$ cat config.mk
export PLATFORM = asap7
export DESIGN_NAME = multicycle_control
export DESIGN_NICKNAME = d
export VERILOG_FILES = /design/src/rtl/multicycle_control_pkg.sv /design/src/rtl/multicycle_control_mem_wait_timer.sv /design/src/rtl/multicycle_control.sv
export SDC_FILE = /design/constraint.sdc
export NUM_CORES = 1
export LEC_CHECK = 0
export BUFFER_PORTS_ARGS = -buffer_cell BUFx2_ASAP7_75t_R
export CORE_MARGIN = 1
export CORE_UTILIZATION = 30
export CORNER = BC
export DETAILED_ROUTE_END_ITERATION = 7
export GPL_ROUTABILITY_DRIVEN = 0
export PLACE_DENSITY = 0.61
export SLEW_MARGIN = 20
export SYNTH_ARGS = -nofsm -noshare
export SYNTH_HDL_FRONTEND = slang
export SYNTH_HIERARCHICAL = 1
export SYNTH_MINIMUM_KEEP_SIZE = 0
export SYNTH_SLANG_ARGS = --single-unit
$ cat constraint.sdc
# times in ps, capacitances in fF
create_clock -name clock -period 300 [get_ports clock]
set_clock_uncertainty 20 [all_clocks]
set_input_delay 15 -clock clock [delete_from_list [all_inputs] [get_ports clock]]
set_output_delay 15 -clock clock [all_outputs]
set_load 1 [all_outputs]
$ cat src/rtl/multicycle_control_pkg.sv
// Shared definitions for the multicycle controller: state encoding, opcode map and ULA operation codes.
package multicycle_control_pkg;

  typedef enum logic [2:0] {
    ST_FETCH  = 3'd0,
    ST_DECODE = 3'd1,
    ST_EXEC   = 3'd2,
    ST_MEM    = 3'd3,
    ST_WB     = 3'd4,
    ST_BRANCH = 3'd5,
    ST_ERROR  = 3'd6
  } state_t;

  localparam logic [2:0] OP_ADD = 3'b000;
  localparam logic [2:0] OP_SUB = 3'b001;
  localparam logic [2:0] OP_SRL = 3'b010;
  localparam logic [2:0] OP_SLL = 3'b011;
  localparam logic [2:0] OP_SLT = 3'b100;
  localparam logic [2:0] OP_SW  = 3'b101;
  localparam logic [2:0] OP_LW  = 3'b110;
  localparam logic [2:0] OP_BEQ = 3'b111;

  localparam logic [1:0] ULA_ADD = 2'b00;
  localparam logic [1:0] ULA_SUB = 2'b01;
  localparam logic [1:0] ULA_SRL = 2'b10;
  localparam logic [1:0] ULA_SLL = 2'b11;

  // slt shares the sll/compare encoding; memory and branch opcodes fall back to add
  function automatic logic [1:0] ula_op_for(input logic [2:0] opcode);
    logic [1:0] op_s;
    case (opcode)
      OP_ADD:  op_s = ULA_ADD;
      OP_SUB:  op_s = ULA_SUB;
      OP_SRL:  op_s = ULA_SRL;
      OP_SLL:  op_s = ULA_SLL;
      OP_SLT:  op_s = ULA_SLL;
      default: op_s = ULA_ADD;
    endcase
    return op_s;
  endfunction

endpackage

$ cat src/rtl/multicycle_control_mem_wait_timer.sv
// Wait-state counter for memory accesses; flags the cycle on which the timeout budget is used up.
module mem_wait_timer #(
  parameter int MEM_TIMEOUT = 15,
  parameter int CNT_W       = 4
) (
  input  logic clock,
  input  logic reset,
  input  logic clr,
  input  logic inc,
  output logic timeout
);

  localparam logic [CNT_W-1:0] LAST_WAIT = CNT_W'(MEM_TIMEOUT - 1);

  logic [CNT_W-1:0] count_r;

  // Wait counter: clear dominates, otherwise count idle memory cycles
  always_ff @(posedge clock or posedge reset) begin
    if (reset) begin
      count_r <= '0;
    end else if (clr) begin
      count_r <= '0;
    end else if (inc) begin
      count_r <= count_r + {{(CNT_W-1){1'b0}}, 1'b1};
    end else begin
      count_r <= count_r;
    end
  end

  // The MEM_TIMEOUT-th unanswered cycle is the one that trips the timeout
  always_comb begin
    timeout = inc && (count_r == LAST_WAIT);
  end

endmodule

$ cat src/rtl/multicycle_control.sv
// Multicycle processor control FSM: fetch/decode/execute sequencing with memory handshake and timeout.
module multicycle_control
  import multicycle_control_pkg::*;
#(
  parameter int MEM_TIMEOUT = 15,
  parameter int CNT_W       = 4
) (
  input  logic       clock,
  input  logic       reset,
  input  logic [2:0] OPcode,
  input  logic       zero,
  input  logic       mem_ready,
  output logic       PCWrite,
  output logic       IRWrite,
  output logic       RegWrite,
  output logic       RegMemWrite,
  output logic       MemRead,
  output logic       MemWrite,
  output logic       Branch,
  output logic [1:0] ULAOp,
  output logic       error,
  output logic [2:0] state
);

  state_t state_r;
  state_t state_next_s;
  logic   waiting_s;
  logic   timeout_s;
  logic   clr_s;

  // Only FETCH and MEM wait on memory; any state change restarts the count
  always_comb begin
    waiting_s = (state_r == ST_FETCH) || (state_r == ST_MEM);
    clr_s     = (state_next_s != state_r) || !waiting_s;
  end

  mem_wait_timer #(
    .MEM_TIMEOUT (MEM_TIMEOUT),
    .CNT_W       (CNT_W)
  ) u_mem_wait_timer (
    .clock   (clock),
    .reset   (reset),
    .clr     (clr_s),
    .inc     (waiting_s && !mem_ready),
    .timeout (timeout_s)
  );

  // State register
  always_ff @(posedge clock or posedge reset) begin
    if (reset) begin
      state_r <= ST_FETCH;
    end else begin
      state_r <= state_next_s;
    end
  end

  // Next-state logic
  always_comb begin
    state_next_s = state_r;
    case (state_r)
      ST_FETCH: begin
        if (mem_ready) begin
          state_next_s = ST_DECODE;
        end else if (timeout_s) begin
          state_next_s = ST_ERROR;
        end else begin
          state_next_s = ST_FETCH;
        end
      end
      ST_DECODE: begin
        if (OPcode == OP_BEQ) begin
          state_next_s = ST_BRANCH;
        end else if ((OPcode == OP_SW) || (OPcode == OP_LW)) begin
          state_next_s = ST_MEM;
        end else begin
          state_next_s = ST_EXEC;
        end
      end
      ST_EXEC:   state_next_s = ST_WB;
      ST_WB:     state_next_s = ST_FETCH;
      ST_BRANCH: state_next_s = ST_FETCH;
      ST_MEM: begin
        if (mem_ready) begin
          state_next_s = ST_FETCH;
        end else if (timeout_s) begin
          state_next_s = ST_ERROR;
        end else begin
          state_next_s = ST_MEM;
        end
      end
      ST_ERROR:  state_next_s = ST_ERROR;
      default:   state_next_s = ST_ERROR;
    endcase
  end

  // Output decode; reset forces every strobe low even though the state already reads FETCH
  always_comb begin
    PCWrite     = 1'b0;
    IRWrite     = 1'b0;
    RegWrite    = 1'b0;
    RegMemWrite = 1'b0;
    MemRead     = 1'b0;
    MemWrite    = 1'b0;
    Branch      = 1'b0;
    ULAOp       = ULA_ADD;
    error       = 1'b0;
    if (reset) begin
      error = 1'b0;
    end else begin
      case (state_r)
        ST_FETCH: begin
          MemRead = 1'b1;
          IRWrite = mem_ready;
          PCWrite = mem_ready;
        end
        ST_EXEC:   ULAOp = ula_op_for(OPcode);
        ST_WB:     RegWrite = (OPcode[2] == 1'b0);
        ST_MEM: begin
          if (OPcode == OP_SW) begin
            MemWrite = 1'b1;
          end else begin
            MemRead     = 1'b1;
            RegMemWrite = mem_ready;
          end
        end
        ST_BRANCH: begin
          ULAOp   = ULA_SLL;
          Branch  = 1'b1;
          PCWrite = zero;
        end
        ST_ERROR:  error = 1'b1;
        default:   error = 1'b0;
      endcase
    end
  end

  assign state = state_r;

endmodule
==> results.cfg, run 1 <==
[sta]
worst-slew-pin-transition_ps = 57.6
maxSlewViolCount = 0
post-route-period-util_pct = 83.6
tns_ps = 0
setup-violations-final = 0
finalHoldViolCount = 0
layout_min_cycle_time_ps = 251
relSlewSlack_pct = 82.0
max_freq_ghz = 3.99
rsz0062_at_grt = no

[global_routing]
grt_pass1_vias = 788
gr-total-overflow = 0
grt_pass1_wl_um = 367
grt_max_degree = 13
grtUsageTotal_pct = 4.77

[routing]
m2_length_um = 86
highest_layer = M5
wl_per_cell_um = 1.43
drtIter0Drc = 32
wl_m4_um = 24
postRouteAntennaNets = 0
dr.pass1.iters = 2
wirelength_um = 211
drc = 0
vias = 824
wl_m3_um = 95
via_per_inst = 5.57

[worst_setup_path]
startpoint_type = register
crit_required_ps = 293
crit_type = reg2reg
arrival_ps = 244
crit_path_max_fanout = 8
worstSetupEndpointType = register

[clock_tree]
cts_max_level = 1
cts_tree = done
cts_made_buffers = 3
clock_latency_ps = 27
root_buffer = BUFx2
cts_buffer_depth = 2
postCtsSetupBuffers = 0
clock-sinks = 7
cts.clk_slew.worst_paths_ps = 11

[floorplan]
die_h_um = 7.70
die_area_sq_um = 59.3
die_w_um = 7.70
io_pins = 20
rows = 20
core_sq_um = 30.6
start_util_pct = 31.9

[synthesis]
synth_common_cells = 10 x INVx1, 7 x DFFASRHQNx1, 6 x OR2x2
yosysTopAreaCell = DFFASRHQNx1
synth_most_common_cell = INVx1
ys_top_cells_by_area = DFFASRHQNx1 27%, OR2x2 5.4%, AND4x1 5.2%
synthArstFlopShare_pct = 100
syn-instance-count = 80
synth_cell_types = 32
synth.avg_cell_area_sq_um = 0.122
yosysWarnings = 33
ys_seq_area_share_pct = 27.2
synth_flop_cell = DFFASRHQNx1
synth_top_area_share_pct = 27.2
syn-cell-area_sq_um = 9.75
ys_ff_latch = 7

[final_layout]
seq_area_sq_um = 2.65
fill_cells = 162
area_growth_pct = 29.4
fin_nets = 116
drive_above_1_share_pct = 47.2
final_util_pct = 41.2
multi_input_area_sq_um = 5.69
n_antenna_cell = 0

[placed_design]
portBuffers = 19
hpwl_um = 166

[power]
p_leak_nw = 6.68
seqPwrFrac_pct = 25.9
p_int_mw = 0.113
ir_worst_vdd_v = 0.00522
power_density_nw_per_um2 = 16300
power.share.clock_pct = 14.8
p_switching_mw = 0.0924
switching_share_pct = 45.0
pwr-share-comb_pct = 59.3

[hold_path]
hold_path_class = in2reg

[run_status]
status = complete, no violations

[job]
cap_violations = 0
final cells by class:
type | instances | area share (%)
clock buffer | 4 | 2.31
inverter | 14 | 5.43
tie | 7 | 2.42
multi-input combinational | 51 | 45.0
tap | 40 | 9.24
sequential | 7 | 21.0
timing repair buffer | 25 | 14.5
per-stage QoR:
stage | hold slack, ps | area (sq um) | power, mW | cells | worst slack [ps]
floorplan | -14.7 | 9.97 | 0.160 | 85 | 65.5
global placement | 10.1 | 12.0 | 0.173 | 139 | 54.2
detailed placement | 10.3 | 12.0 | 0.174 | 139 | 51.7
CTS | 0.253 | 12.6 | 0.206 | 148 | 49.8
global route | 0.633 | 12.6 | 0.214 | 148 | 42.3
finish | 1.05 | 12.6 | 0.206 | 148 | 49.3
power by group through the flow:
stage / registers, mW / logic [mW] / clock network, mW
after global routing: 0.0541 / 0.128 / 0.0322
after CTS: 0.0531 / 0.122 / 0.0310
after global placement: 0.0533 / 0.119 / 0
final: 0.0533 / 0.122 / 0.0304
after detailed placement: 0.0537 / 0.120 / 0
after floorplan: 0.0441 / 0.116 / 0
sequential cells by signal, indices dropped and copies added (netlist names):
| register | count |
|---|---|
| state | 3 |
| u_mem_wait_timer/count_r | 4 |
what timing repair did:
item | in CTS | in global routing
hold endpoints to repair | 8 | 0
hold buffers | 5 | 0
gates resized for setup | 0 | 0
layout by cell type, fill, tap and decap left out, types with 2 or more instances in the layout:
cell / instances
AO21x1: 3
NOR2x1: 5
DFFASRHQNx1: 7
OR2x2: 6
AND3x1: 5
BUFx2: 28
OAI21x1: 2
TIEHIx1: 7
OA31x2: 2
INVx2: 3
OR3x1: 2
OR4x1: 2
AND5x1: 3
INVx1: 10
OA211x2: 2
AND4x1: 5
routing by layer:
metal  vias up  global-route usage (%)
M5           0                    1.73
M1         323                       -
M7           -                       0
M4           6                    1.77
M2         447                    10.9
M3          48                    8.89
M6           0                       0
worst paths after layout:
| path | from | end | slack [ps] | depth (start not counted) |
|---|---|---|---|---|
| min in group asynchronous | reset | u_mem_wait_timer/count_r[1]$_DFFE_PP0P_ | 10 | 5 |
| worst max register to register | state[1]$_DFF_PP0_ | u_mem_wait_timer/count_r[3]$_DFFE_PP0P_ | 49 | 7 |
| worst max-delay path | state[1]$_DFF_PP0_ | u_mem_wait_timer/count_r[3]$_DFFE_PP0P_ | 49 | 7 |
| max in group asynchronous | reset | state[1]$_DFF_PP0_ | 218 | 6 |
| worst min-delay path | mem_ready | state[0]$_DFF_PP0_ | 1 | 4 |
| worst min register to register | u_mem_wait_timer/count_r[3]$_DFFE_PP0P_ | u_mem_wait_timer/count_r[3]$_DFFE_PP0P_ | 31 | 2 |
critical path, stage by stage (launching register included):
cell,delay [ps]
DFFASRHQNx1,63
AND2x4,28
OA211x2,32
AND5x1,29
INVx1,14
NAND2x2,10
OR5x1,33
OAI21x1,7
cell families after synthesis:
kind of cell    share of synthesized area (%)
compound gates                           19.1
other cells                             0.897
xor+xnor                                 1.64
simple gates                             37.5
buf+inv                                  13.6
flops                                    27.2
(Power assumes the default switching activity.)
==> run 2, diff against run 1 <==
--- a/config.mk
+++ b/config.mk
@@ -11,7 +11,7 @@
 export CORNER = BC
 export DETAILED_ROUTE_END_ITERATION = 7
 export GPL_ROUTABILITY_DRIVEN = 0
-export PLACE_DENSITY = 0.61
+export PLACE_DENSITY = 0.62
 export SLEW_MARGIN = 20
 export SYNTH_ARGS = -nofsm -noshare
 export SYNTH_HDL_FRONTEND = slang
==> constraint.sdc (replaced) <==
# times in ps, capacitances in fF
create_clock -name clock -period 230 [get_ports clock]
set_clock_uncertainty 20 [all_clocks]
set_input_delay 11.5 -clock clock [delete_from_list [all_inputs] [get_ports clock]]
set_output_delay 11.5 -clock clock [all_outputs]
set_load 1 [all_outputs]
==> results.cfg, run 2 (same netlist as run 1, synthesis figures left out) <==
[power]
p_leak_nw = 7.19
power_density_nw_per_um2 = 21800
p_total_mw = 0.289
ir_worst_vdd_v = 0.00743

[clock_tree]
cts_resized = 0
cts_buffer_depth = 2
clock-sinks = 7
postCtsSetupBuffers = 0
cts.clk_slew.worst_paths_ps = 12
clock_latency_ps = 28
root_buffer = BUFx2
cts_made_buffers = 3
cts_max_level = 1
cts_tree = done

[floorplan]
die_h_um = 7.70
die_w_um = 7.70
die_area_sq_um = 59.3
io_pins = 20
start_util_pct = 31.9
core_sq_um = 30.6
rows = 20

[hold_path]
hold_path_class = in2reg
holdPathStages = 3

[job]
cap_violations = 0

[worst_setup_path]
reg2regPathDepth = 7
r2r_setup_slack_ps = 15
arrival_ps = 209
crit_type = reg2reg
worstSetupEndpointType = register
crit_path_max_fanout = 6
crit_required_ps = 224
startpoint_type = register

[final_layout]
fin_area_sq_um = 13.3
largest_register_ffs = 4
area_growth_pct = 36.3
seq_area_sq_um = 2.65
drive_above_1_share_pct = 51.8
regMostFlops = u_mem_wait_timer/count_r
fill_cells = 157
final_common_cell = BUFx2
final_cell_mix = 31 x BUFx2, 9 x INVx1, 7 x DFFASRHQNx1, 7 x TIEHIx1, 6 x OR2x2
multi_input_area_sq_um = 5.86
fin_nets = 122
n_antenna_cell = 0

[routing]
m2_length_um = 73
wirelength_um = 211
dr.pass1.iters = 1
drtIter0Drc = 0
wl_per_cell_um = 1.37
vias = 903
wl_m4_um = 21
drc = 0
highest_layer = M5
wl_m3_um = 106
postRouteAntennaNets = 0
via_per_inst = 5.86

[sta]
layout_min_cycle_time_ps = 215
tns_ps = 0
finalHoldViolCount = 0
worst-slew-pin-transition_ps = 43.7
rsz0062_at_grt = no
post-route-period-util_pct = 93.3
max_freq_ghz = 4.66
hold_slack_ps = 2.86
relSlewSlack_pct = 86.3
setup-violations-final = 0
maxSlewViolCount = 0

[global_routing]
grt_pass1_wl_um = 340
grtUsageTotal_pct = 4.55
grt_max_degree = 12
grt_pass1_vias = 803
gr-total-overflow = 0

[run_status]
status = complete, no violations

[placed_design]
post_dp_cell_area_sq_um = 12.4
portBuffers = 19
hpwl_um = 163
[run 2: cell types whose count changed in the layout (fill, tap and decap cells not counted)]
cell and change:
AND5x1 -1, AND5x2 +1, BUFx2 +3, BUFx3 +3, INVx1 -1, INVx2 +1
[run 2: power breakdown]
part,internal (mW),switching [mW]
logic,0.0917,0.0970
clock network,0.0229,0.0174
registers,0.0485,0.0118
[run 2: area by class of cell]
class,count,share of cell area (%)
multi-input combinational,51,44.1
sequential,7,20.0
timing repair buffer,31,17.4
tap,40,8.77
inverter,14,5.26
tie,7,2.30
clock buffer,4,2.19
[run 2: timing repair]
action / CTS / global route
endpoints found under the setup margin: 0 / 0
hold buffers: 8 / 0
hold endpoints to repair: 8 / 0
[run 2: critical path: stages (launching register included)]
cell and delay, ps:
DFFASRHQNx1 49, AND2x4 23, OA211x2 24, AND5x2 26, INVx2 9, NAND2x2 9, OR5x1 33, OAI21x1 7
[run 2: per-stage QoR]
stage	utilization [%]	setup slack, ps	std cells
floorplan	-	0.141	85
global placement	40.6	20.5	142
detailed placement	40.6	17.4	142
CTS	43.4	15.8	154
global route	43.4	12.1	154
finish	43.4	15.5	154
[run 2: final timing paths]
path / from / to
max reg2reg: state[1]$_DFF_PP0_ / u_mem_wait_timer/count_r[3]$_DFFE_PP0P_
min: OPcode[0] / state[2]$_DFF_PP0_
max in group asynchronous: reset / state[0]$_DFF_PP0_
min in group asynchronous: reset / u_mem_wait_timer/count_r[2]$_DFFE_PP0P_
min reg2reg: u_mem_wait_timer/count_r[3]$_DFFE_PP0P_ / u_mem_wait_timer/count_r[3]$_DFFE_PP0P_
max: state[1]$_DFF_PP0_ / u_mem_wait_timer/count_r[3]$_DFFE_PP0P_
[run 2: layer usage]
metal  vias to the layer above  global-route usage, %
M6                           0                      0
M5                           0                   2.16
M2                         495                   9.33
M4                          17                   2.19
M7                           -                      0
M1                         335                      -
M3                          56                   8.63
==> run 3, diff against run 2 <==
--- a/config.mk
+++ b/config.mk
@@ -11,10 +11,8 @@
 export CORNER = BC
 export DETAILED_ROUTE_END_ITERATION = 7
 export GPL_ROUTABILITY_DRIVEN = 0
-export PLACE_DENSITY = 0.62
+export PLACE_DENSITY = 0.63
 export SLEW_MARGIN = 20
 export SYNTH_ARGS = -nofsm -noshare
 export SYNTH_HDL_FRONTEND = slang
-export SYNTH_HIERARCHICAL = 1
-export SYNTH_MINIMUM_KEEP_SIZE = 0
 export SYNTH_SLANG_ARGS = --single-unit
==> results.cfg, run 3 <==
[run_status]
status = complete, no violations

[synthesis]
ys_top_cells_by_area = DFFASRHQNx1 31%, AO21x1 6.2%, OA211x2 5.5%
synth.avg_cell_area_sq_um = 0.128
synthArstFlopShare_pct = 100
yosysWarnings = 1
syn-instance-count = 66
synth_most_common_cell = DFFASRHQNx1
ys_seq_area_share_pct = 31.4
synth_flop_cell = DFFASRHQNx1
synth_cell_types = 28
syn-cell-area_sq_um = 8.46
synth_common_cells = 7 x DFFASRHQNx1, 6 x AO21x1, 5 x AND2x2, 5 x AND3x1, 5 x INVx1
yosysTopAreaCell = DFFASRHQNx1
synth_top_area_share_pct = 31.4
ys_ff_latch = 7

[floorplan]
core_sq_um = 26.9
die_h_um = 7.31
die_area_sq_um = 53.4
die_w_um = 7.31
start_util_pct = 31.5
rows = 19
io_pins = 20

[final_layout]
fin_nets = 104
regMostFlops = u_mem_wait_timer.count_r
final_common_cell = BUFx2
area_growth_pct = 35.0
largest_register_ffs = 4
final_cell_mix = 27 x BUFx2, 7 x DFFASRHQNx1, 7 x TIEHIx1
final_util_pct = 42.5
n_antenna_cell = 0
drive_above_1_share_pct = 54.2

[routing]
wl_per_cell_um = 1.23
dr.pass1.iters = 2
wl_m3_um = 80
vias = 714
drc = 0
wirelength_um = 165
highest_layer = M5
via_per_inst = 5.33
drtIter0Drc = 24
postRouteAntennaNets = 0
m2_length_um = 55
wl_m4_um = 19

[clock_tree]
clock_latency_ps = 27
root_buffer = BUFx2
cts_tree = done
postCtsSetupBuffers = 0
cts_max_level = 1
clock-sinks = 7
cts.clk_slew.worst_paths_ps = 11
cts_made_buffers = 3
cts_buffer_depth = 2

[worst_setup_path]
reg2regPathDepth = 4
crit_type = reg2out
r2r_setup_slack_ps = 55
rr_endpoint = u_mem_wait_timer.count_r[2]$_DFF_PP0_
startpoint_type = register
worstSetupEndpointType = output pin
crit_required_ps = 199
path_cells = AND2x2 -> OA211x2 -> AO21x1 -> BUFx2
r2r_start = state[1]$_DFF_PP0_
critPathSlowestCell = DFFASRHQNx1
max_stage_delay_ps = 63
crit_path_max_fanout = 10
arrival_ps = 175

[placed_design]
pre_cts_slack_ps = 54.0
portBuffers = 19
hpwl_um = 134

[hold_path]
hold_path_class = in2reg
hold_start = OPcode[1]
min_to = state[2]$_DFF_PP0_
holdPathStages = 4

[power]
p_total_mw = 0.279
p_leak_nw = 6.23
p_switching_mw = 0.112
p_int_mw = 0.167
power_density_nw_per_um2 = 24400
ir_worst_vdd_v = 0.00715
pwr-share-comb_pct = 55.3
switching_share_pct = 40.2
seqPwrFrac_pct = 30.4
power.share.clock_pct = 14.4

[sta]
rsz0062_at_grt = no
fin_ws_ps = 23.2
maxSlewViolCount = 0
worst-slew-pin-transition_ps = 56.3
tns_ps = 0
hold_slack_ps = 7.03
finalHoldViolCount = 0
layout_min_cycle_time_ps = 207
setup-violations-final = 0
max_freq_ghz = 4.84
post-route-period-util_pct = 89.9
relSlewSlack_pct = 82.4

[global_routing]
grt_max_degree = 11
gr-total-overflow = 0
grtUsageTotal_pct = 4.07
grt_pass1_vias = 704
grt_pass1_wl_um = 274

[job]
cap_violations = 0
==> run 3: changes by cell type in the layout (fill, tap and decap cells not counted), sizes merged, moves of 2 or more <==
| cell | before | now |
|---|---|---|
| BUF | 35 | 27 |
| AND2 | 2 | 8 |
| AND4 | 6 | 1 |
| INV | 14 | 9 |
| OR2 | 6 | 2 |
| AND3 | 5 | 7 |
| AO21 | 4 | 6 |
| OA211 | 2 | 4 |
| OA31 | 2 | 0 |
==> run 3: stage by stage <==
step,cell area (sq um),std cells
after floorplan,8.72,72
after global placement,10.8,126
after detailed placement,10.8,126
after CTS,11.4,134
after global routing,11.4,134
final,11.4,134
==> run 3: layer usage <==
| metal | vias to the layer above | global-route usage (%) |
|---|---|---|
| M1 | 280 | - |
| M6 | 0 | 0 |
| M4 | 21 | 1.62 |
| M5 | 0 | 1.58 |
| M3 | 47 | 8.01 |
| M2 | 366 | 8.71 |
| M7 | - | 0 |
==> run 3: worst max path at each step <==
stage                            start                 end  depth (start not counted)  slack, ps
floorplan           state[0]$_DFF_PP0_  state[1]$_DFF_PP0_                          3         64
global placement    state[2]$_DFF_PP0_             MemRead                          4         55
detailed placement  state[2]$_DFF_PP0_             MemRead                          4         54
CTS                 state[2]$_DFF_PP0_             MemRead                          4         23
global route        state[2]$_DFF_PP0_             MemRead                          4         19
finish              state[2]$_DFF_PP0_             MemRead                          4         23
==> run 3: kinds of logic (layout without fill, tap and decap cells) <==
| logic type | Yosys count | after routing | share of synthesized area (%) |
|---|---|---|---|
| flops | 7 | 7 | 31.4 |
| xor+xnor | 2 | 2 | 3.79 |
| buf+inv | 12 | 36 | 10.3 |
| simple gates | 29 | 29 | 35.2 |
| compound gates | 15 | 15 | 18.8 |
| other cells | 1 | 7 | 0.517 |
==> run 3: critical path, delay by kind of cell (launching register included) <==
kind            cells  cell delay (ps)
compound gates      2               44
flops               1               63
buf+inv             1               14
simple gates        1               27
==> run 3: area by class of cell <==
cell class | count | area [sq um]
fill | 138 | 15.5
multi-input combinational | 46 | 4.88
sequential | 7 | 2.65
timing repair buffer | 23 | 1.68
tap | 38 | 1.11
inverter | 9 | 0.496
tie | 7 | 0.306
clock buffer | 4 | 0.292
==> run 3: power groups by stage <==
stage               registers, mW  clock network (mW)  logic [mW]
floorplan                  0.0728                   0       0.143
detailed placement         0.0856                   0       0.153
global placement           0.0853                   0       0.153
CTS                        0.0849              0.0414       0.155
finish                     0.0846              0.0400       0.154
global route               0.0863              0.0430       0.160
==> run 3: repair_timing <==
action,CTS,global route
hold buffers,4,0
resized for setup,0,0
endpoints found under the hold margin,9,0
setup endpoints to repair,0,0
